**config.mk**
```make
export PLATFORM = asap7
export DESIGN_NAME = seg7_tick_counter
export DESIGN_NICKNAME = d
export VERILOG_FILES = /design/src/rtl/seg7_tick_pkg.sv /design/src/rtl/tick_sync_edge.sv /design/src/rtl/seg7_tick_counter.sv
export SDC_FILE = /design/constraint.sdc
export NUM_CORES = 1
export LEC_CHECK = 0
export BUFFER_PORTS_ARGS = -buffer_cell BUFx2_ASAP7_75t_R
export CORE_MARGIN = 2
export CORE_UTILIZATION = 59
export CORNER = BC
export DETAILED_ROUTE_END_ITERATION = 12
export GPL_ROUTABILITY_DRIVEN = 0
export PLACE_DENSITY = 0.85
export SKIP_CTS_REPAIR_TIMING = 1
export SYNTH_ARGS = -nofsm -noshare
export SYNTH_HDL_FRONTEND = slang
export SYNTH_HIERARCHICAL = 1
export SYNTH_MINIMUM_KEEP_SIZE = 0
export SYNTH_SLANG_ARGS = --single-unit
```
**constraint.sdc**
```tcl
# times in ps, capacitances in fF
create_clock -name clk -period 275 [get_ports clk]
set_input_delay 55 -clock clk [delete_from_list [all_inputs] [get_ports clk]]
set_output_delay 55 -clock clk [all_outputs]
set_load 0.5 [all_outputs]
```
**src/rtl/seg7_tick_pkg.sv**
```systemverilog
// Shared types and the 7-segment decode table for the tick counter display.
// Segment bits are active-high, bit0 = a .. bit6 = g.
package seg7_tick_pkg;

    typedef logic [6:0] seg7_t;

    localparam seg7_t SEG_BLANK = 7'h00;

    // Index 0..9 are decimal digits; 10..15 render as A b C d E F.
    localparam seg7_t SEG_TABLE [16] = '{
        7'h3F, 7'h06, 7'h5B, 7'h4F, 7'h66, 7'h6D, 7'h7D, 7'h07,
        7'h7F, 7'h6F, 7'h77, 7'h7C, 7'h39, 7'h5E, 7'h79, 7'h71
    };

    function automatic seg7_t seg_decode(input logic [3:0] value);
        return SEG_TABLE[value];
    endfunction

endpackage

```
**src/rtl/tick_sync_edge.sv**
```systemverilog
// Synchronizes an asynchronous toggle level and flags each transition (both
// directions) as a one-cycle event, suppressed until the chain is primed.
module tick_sync_edge #(
    parameter int SYNC_STAGES = 2
) (
    input  logic clk,
    input  logic rst_n,
    input  logic async_in,
    output logic event_o
);

    localparam logic [1:0] PRIME_LOAD = 2'(SYNC_STAGES);

    logic [SYNC_STAGES-1:0] sync_r;
    logic                   tick_s;
    logic                   tick_q;
    logic                   primed;
    logic [1:0]             prime_cnt;

    assign tick_s  = sync_r[SYNC_STAGES-1];
    assign event_o = primed && (tick_s != tick_q);

    always_ff @(posedge clk or negedge rst_n) begin
        if (!rst_n) begin
            sync_r    <= '0;
            tick_q    <= 1'b0;
            primed    <= 1'b0;
            prime_cnt <= PRIME_LOAD;
        end else begin
            sync_r <= {sync_r[SYNC_STAGES-2:0], async_in};
            // Before priming, tick_q shadows the value tick_s is about to take,
            // so a level already present at reset never looks like a transition.
            if (primed) begin
                tick_q <= tick_s;
            end else begin
                tick_q <= sync_r[SYNC_STAGES-2];
            end
            if (prime_cnt != 2'd0) begin
                prime_cnt <= prime_cnt - 2'd1;
            end
            if (prime_cnt == 2'd1) begin
                primed <= 1'b1;
            end
        end
    end

endmodule

```
**src/rtl/seg7_tick_counter.sv**
```systemverilog
// Counts upstream toggle events through a live-compared prescaler into a
// wrapping digit shown on a 7-segment display. Optional wrap strobe on dp
// is built only when SEG7_TICK_DP_STROBE_EN is defined.
module seg7_tick_counter
    import seg7_tick_pkg::*;
#(
    parameter int SYNC_STAGES = 2,
    parameter int DIGIT_MAX   = 9
) (
    input  logic       clk,
    input  logic       rst_n,
    input  logic       tick_in,
    input  logic [3:0] prescale,
    input  logic       hold,
    output logic [3:0] digit,
    output logic [6:0] seg,
    output logic       dp
);

    localparam logic [3:0] DMAX = 4'(DIGIT_MAX);

    logic       tick_event;
    logic       accept;
    logic       step;
    logic       at_max;
    logic [3:0] pre_cnt;

    tick_sync_edge #(
        .SYNC_STAGES (SYNC_STAGES)
    ) u_sync (
        .clk      (clk),
        .rst_n    (rst_n),
        .async_in (tick_in),
        .event_o  (tick_event)
    );

    assign accept = tick_event && !hold;
    assign step   = accept && (pre_cnt >= prescale);
    assign at_max = (digit == DMAX);

    always_ff @(posedge clk or negedge rst_n) begin
        if (!rst_n) begin
            pre_cnt <= 4'd0;
            digit   <= 4'd0;
        end else if (accept) begin
            if (step) begin
                pre_cnt <= 4'd0;
                digit   <= at_max ? 4'd0 : digit + 4'd1;
            end else begin
                pre_cnt <= pre_cnt + 4'd1;
            end
        end
    end

    assign seg = seg_decode(digit);

`ifdef SEG7_TICK_DP_STROBE_EN
    logic dp_r;

    always_ff @(posedge clk or negedge rst_n) begin
        if (!rst_n) begin
            dp_r <= 1'b0;
        end else if (step && at_max) begin
            dp_r <= ~dp_r;
        end
    end

    assign dp = dp_r;
`else
    assign dp = 1'b0;
`endif

endmodule

```
# Word-level counts from Yosys, hierarchy flattened
# Memory sizes are Yosys's and may differ from the RTL's.
# Index checks and enable logic that the tools add are counted.
[totals]
elab_cells = 27
reg_bits = 14
mem_bits_ro = 112
n_memories = 1
out_inout_bits = 12
in_bits = 8
[mem_list]
columns = ["name", "depth", "word_bits", "rd", "rd_ports_with_merged_regs", "wr", "line", "source"]
rows = [
  ["(no name shown)", 16, 7, 1, 0, 0, "seg7_tick_pkg.sv:16", "return SEG_TABLE[value];"],
]
[op_classes]
order_cmp = 2
n_bitwise = 1
n_addsub = 3
n_eq_ne = 3
n_mux = 5
n_reduce_logical = 6
[ops]
columns = ["cell", "count"]
rows = [
  ["$mux W7", 2],
  ["$add A4 B1 Y4 const B", 2],
  ["$mux W4", 2],
  ["$ge A5 B5 Y1 const B", 1],
  ["$not A4 Y5", 1],
  ["$eq A4 B4 Y1 const B", 1],
  ["$ge A4 B4 Y1", 1],
  ["$logic_and A1 B1 Y1", 3],
  ["$eq A2 B1 Y1 const B", 1],
  ["$reduce_and A2 Y1", 1],
  ["$reduce_bool A2 Y1", 1],
  ["$sub A2 B1 Y2 const B", 1],
  ["$logic_not A1 Y1", 1],
  ["$mux W1", 1],
  ["$ne A1 B1 Y1", 1],
]

# Depth between registers and ports, before layout
[logic_depth]
depth_word = 5
ltp_mapped = 6
mapped_depth_nobuf = 6

# Hierarchy
# Netlist, hierarchy kept.
[by_module_without_submodules]
columns = ["module", "area_per_inst_um2", "seq_area_each_um2", "n_inst", "cells_each"]
rows = [
  ["seg7_tick_counter", 10.760, 3.033, 1, 87],
  ["tick_sync_edge", 3.193, 2.274, 1, 17],
]

# Least setup slack after synthesis
# No wires, ideal clock.
[synth_path]
path_type = "register to output"
startpoint = "register digit[0]"
endpoint = "output seg[0]"
setup_slack_ps = 95.4
arrival_ps = 124.6
path_buffers = 1
stages_incl_launch_ff = 6
cell_sequence = "DFFASRHQNx1 BUFx2 XOR2x2 NAND2x1 AO21x1 AND2x2"
[synth_via]
elab_chain_len = 4
[synth_rtl]
columns = ["element", "line", "source"]
rows = [
  ["start: declaration", "seg7_tick_counter.sv:15", "output logic [3:0] digit,"],
  ["start signal: assignment", "seg7_tick_counter.sv:48", "digit <= at_max ? 4'd0 : digit + 4'd1;"],
  ["$not A4 Y5 (not written as such)", "seg7_tick_pkg.sv:16", ""],
  ["$mem_v2 Z16 W7", "-", ""],
  ["$mux W7 (not written as such) (2 in a row)", "seg7_tick_pkg.sv:16", ""],
  ["end: declaration", "seg7_tick_counter.sv:16", "output logic [6:0] seg,"],
]
# No other way between the ends. The select of a mux whose other input is x is not followed.

# Worst setup path after layout
[layout_path]
startpoint = "register digit[2]"
endpoint = "output seg[6]"
# Same word-level chain as after synthesis.

==> qor.txt <==
Top cells by area, synth: DFFASRHQNx1 (38%), OA21x2 (6.6%), AO21x1 (6.3%), OR3x1 (4.4%), AND2x2 (3.8%)
Worst R2R Start: u_sync/sync_r[1]$_DFF_PN0_
Crit path buffers/inverters: 2
CP delay by family, top: flip-flops
Root buf cell: BUFx2
Max Freq: 3.794 GHz
Top-area cell type share of the netlist area: 38.04%
Largest net degree at the start of global routing: 15
P per Cell Area: 7892 nW/um^2
Clock transition at path regs: 18 ps
Clk sinks: 14
Comb pwr share: 14.7%
Sw Pwr: 0.03779 mW
Worst path cell trace: INVx1 -> NAND2x1 -> OR3x1 -> OA21x2 -> BUFx2
Actual slew at the worst max-slew pin: 74.57 ps
Final worst path period share: 95.85%
Worst hold stages: 1
Nets@finish: 142
DIE HEIGHT: 8.863 um
Routed via count: 1019
Storage cell area: 5.307 sq um
Final wirelength: 261 um
Antenna Nets Post-Route: 0
Post-synthesis cell type with the largest combined area: DFFASRHQNx1
Overall Global Routing Usage: 4.284%
Longest Clk Path Bufs: 2
TritonCTS clock tree: done
DR iter-0 viols: 44
Final setup fails: 0
Synth unique cells: 30
Dpl hpwl: 205.2 um
Share of cells above drive strength 1: 39.85%
Post-Route Skew: 1.922 ps
CP max FO: 13
FF-to-FF End: pre_cnt[3]$_DFFE_PN0P_
Ports: 20
Core ar.: 22.06 sq um
Routed WL per cell: 1.563 um
Final Power: 0.1327 mW
Clock power share: 42.3%
FF-to-FF path depth: 6
Fin Setup TNS: 0 ps
Starting Density: 63.25%
Area Growth Syn to Fin: 20.48%
CP Capture Type: output pin
Worst-Skew Late Latency: 32 ps
Synth Warn #: 33
H-tree Lvls: 1
Largest stage delay, worst path: 73 ps
Lkg Pwr: 9.675 nW
Final core utilization: 76.21%
Hold Path Origin: tick_in
Kind of critical path: flip-flop to output pin
# diodes: 0
Sw frac: 28.49%
Worst EP arrival: 209 ps
Async SR Flop Fraction: 100.0%
CP max-delay cell: DFFASRHQNx1
Worst hold path class: input port to flip-flop
Top_reg_cell synth: DFFASRHQNx1
Die area: 78.55 sq um
Fill count: 126
Seq/Total Area, Yosys: 38.04%
Total CTS buffers: 3
Syn avg cell area: 0.1342 sq um
Vias in the first global route: 1000
Drc violations: 0
Pins Over Slew Limit: 0
Multi-input gate area: 7.582 sq um
First-pass GRT wire length: 438 um
RSZ-0062 raised after global routing: no
CP required: 220 ps
Worst setup SP type: flip-flop
Tmin final: 263.6 ps
1st-pass router iterations: 2
Outcome: completed
Internal power: 0.09487 mW
CP Depth: 5
Worst relative slew slack: 76.70%
Register share of total power: 43.0%
Total grt overflow: 0
Max Cap Viol: 0
Final Hold Viols: 0
Worst min-delay path endpoint: u_sync/sync_r[0]$_DFF_PN0_
Mapped Cells: 104
Chip width: 8.863 um
Vias per Instance: 6.102
Rows: 17
Worst-case vdd ir drop: 3099 uV
Port bufs: 18
R2R Setup Slk: 83 ps
Mapped Area: 13.95 sq um
Register bit total from synthesis: 14
[flip-flops by register name, summed over array words and instances, names as in the netlist]
signal            count
u_sync/primed         1
pre_cnt               4
u_sync/sync_r         2
digit                 4
u_sync/tick_q         1
u_sync/prime_cnt      2
[power by group through the flow]
| stage | registers [mW] | clock network [mW] | logic (mW) |
|---|---|---|---|
| 4_1_cts | 0.0570 | 0.0566 | 0.0195 |
| 2_1_floorplan | 0.0573 | 0 | 0.0151 |
| 3_3_place_gp | 0.0585 | 0 | 0.0191 |
| 3_5_place_dp | 0.0586 | 0 | 0.0194 |
| 6_report | 0.0570 | 0.0561 | 0.0195 |
| 5_1_grt | 0.0571 | 0.0591 | 0.0206 |
[kinds of logic (layout without fill, tap and decap cells)]
logic type,count (synthesis),count (layout),share of synthesized area [%]
DFF,14,14,38.04
and+or+nand+nor,33,33,21.73
other,3,15,0.9404
buffers and inverters,17,34,6.688
AOI/OAI and AO/OA,29,29,23.41
adders and majority gates,1,1,0.9404
xor gates and xnor gates,7,7,8.255
[final cells by class]
type,instances,share of cell area [%]
sequential,14,31.57
inverter,11,2.862
tie,15,3.903
clock buffer,4,2.342
tap,34,5.898
timing repair buffer,19,8.326
multi-input combinational,70,45.10
[worst register-to-register path, stage by stage (launching register included)]
cell and delay (ps):
DFFASRHQNx1 49, XNOR2x1 20, NOR2x1 16, INVx1 14, OR5x1 39, XOR2x2 27
AND2x2 14
[cells in the final DEF (no fill, tap or decap), types with 6 or more instances in the layout]
master	count
BUFx2	21
DFFASRHQNx1	14
TIEHIx1	14
INVx1	11
AO21x1	10
OA21x2	9
OR3x1	7
NAND2x1	6
AND2x2	6
[worst max path at each step]
stage | startpoint | slack, ps | endpoint
after floorplan | digit[0]$_DFFE_PN0P_ | 95 | seg[0]
after global placement | digit[3]$_DFFE_PN0P_ | 49 | seg[1]
after detailed placement | digit[2]$_DFFE_PN0P_ | 50 | seg[6]
after CTS | digit[2]$_DFFE_PN0P_ | 13 | seg[6]
after global routing | digit[3]$_DFFE_PN0P_ | 5 | seg[1]
final | digit[2]$_DFFE_PN0P_ | 11 | seg[6]
[metal layers]
layer | wire [um] | track usage [%] | up-vias
M1 | - | - | 393
M2 | 82 | 7.939 | 549
M3 | 138 | 9.048 | 61
M4 | 29 | 2.186 | 16
M5 | 11 | 1.581 | 0
M6 | 0 | 0 | 0
M7 | 0 | 0 | -
[stage by stage]
step / worst slack [ps] / cells / hold slack (ps) / cell area, sq um
finish: 11.42 / 167 / 20.33 / 16.81
CTS: 12.57 / 167 / 20.02 / 16.81
detailed placement: 49.95 / 163 / 36.01 / 16.42
global placement: 49.40 / 163 / 34.71 / 16.42
global route: 4.921 / 167 / 18.39 / 16.81
floorplan: 95.38 / 116 / 29.21 / 14.48
[synth_stat cells (2+ instances only)]
| library cell | instances |
|---|---|
| XOR2x2 | 2 |
| AOI211x1 | 3 |
| AO21x1 | 10 |
| OR4x1 | 3 |
| AND2x2 | 6 |
| AND3x1 | 2 |
| XNOR2x1 | 2 |
| DFFASRHQNx1 | 14 |
| NOR2x1 | 2 |
| OA211x2 | 2 |
| BUFx2 | 5 |
| OR3x1 | 7 |
| XNOR2x2 | 3 |
| INVx1 | 11 |
| TIEHIx1 | 2 |
| OA21x2 | 9 |
| NAND2x1 | 6 |
| OR2x2 | 3 |
No activity file was read; power rests on OpenSTA's default activity.
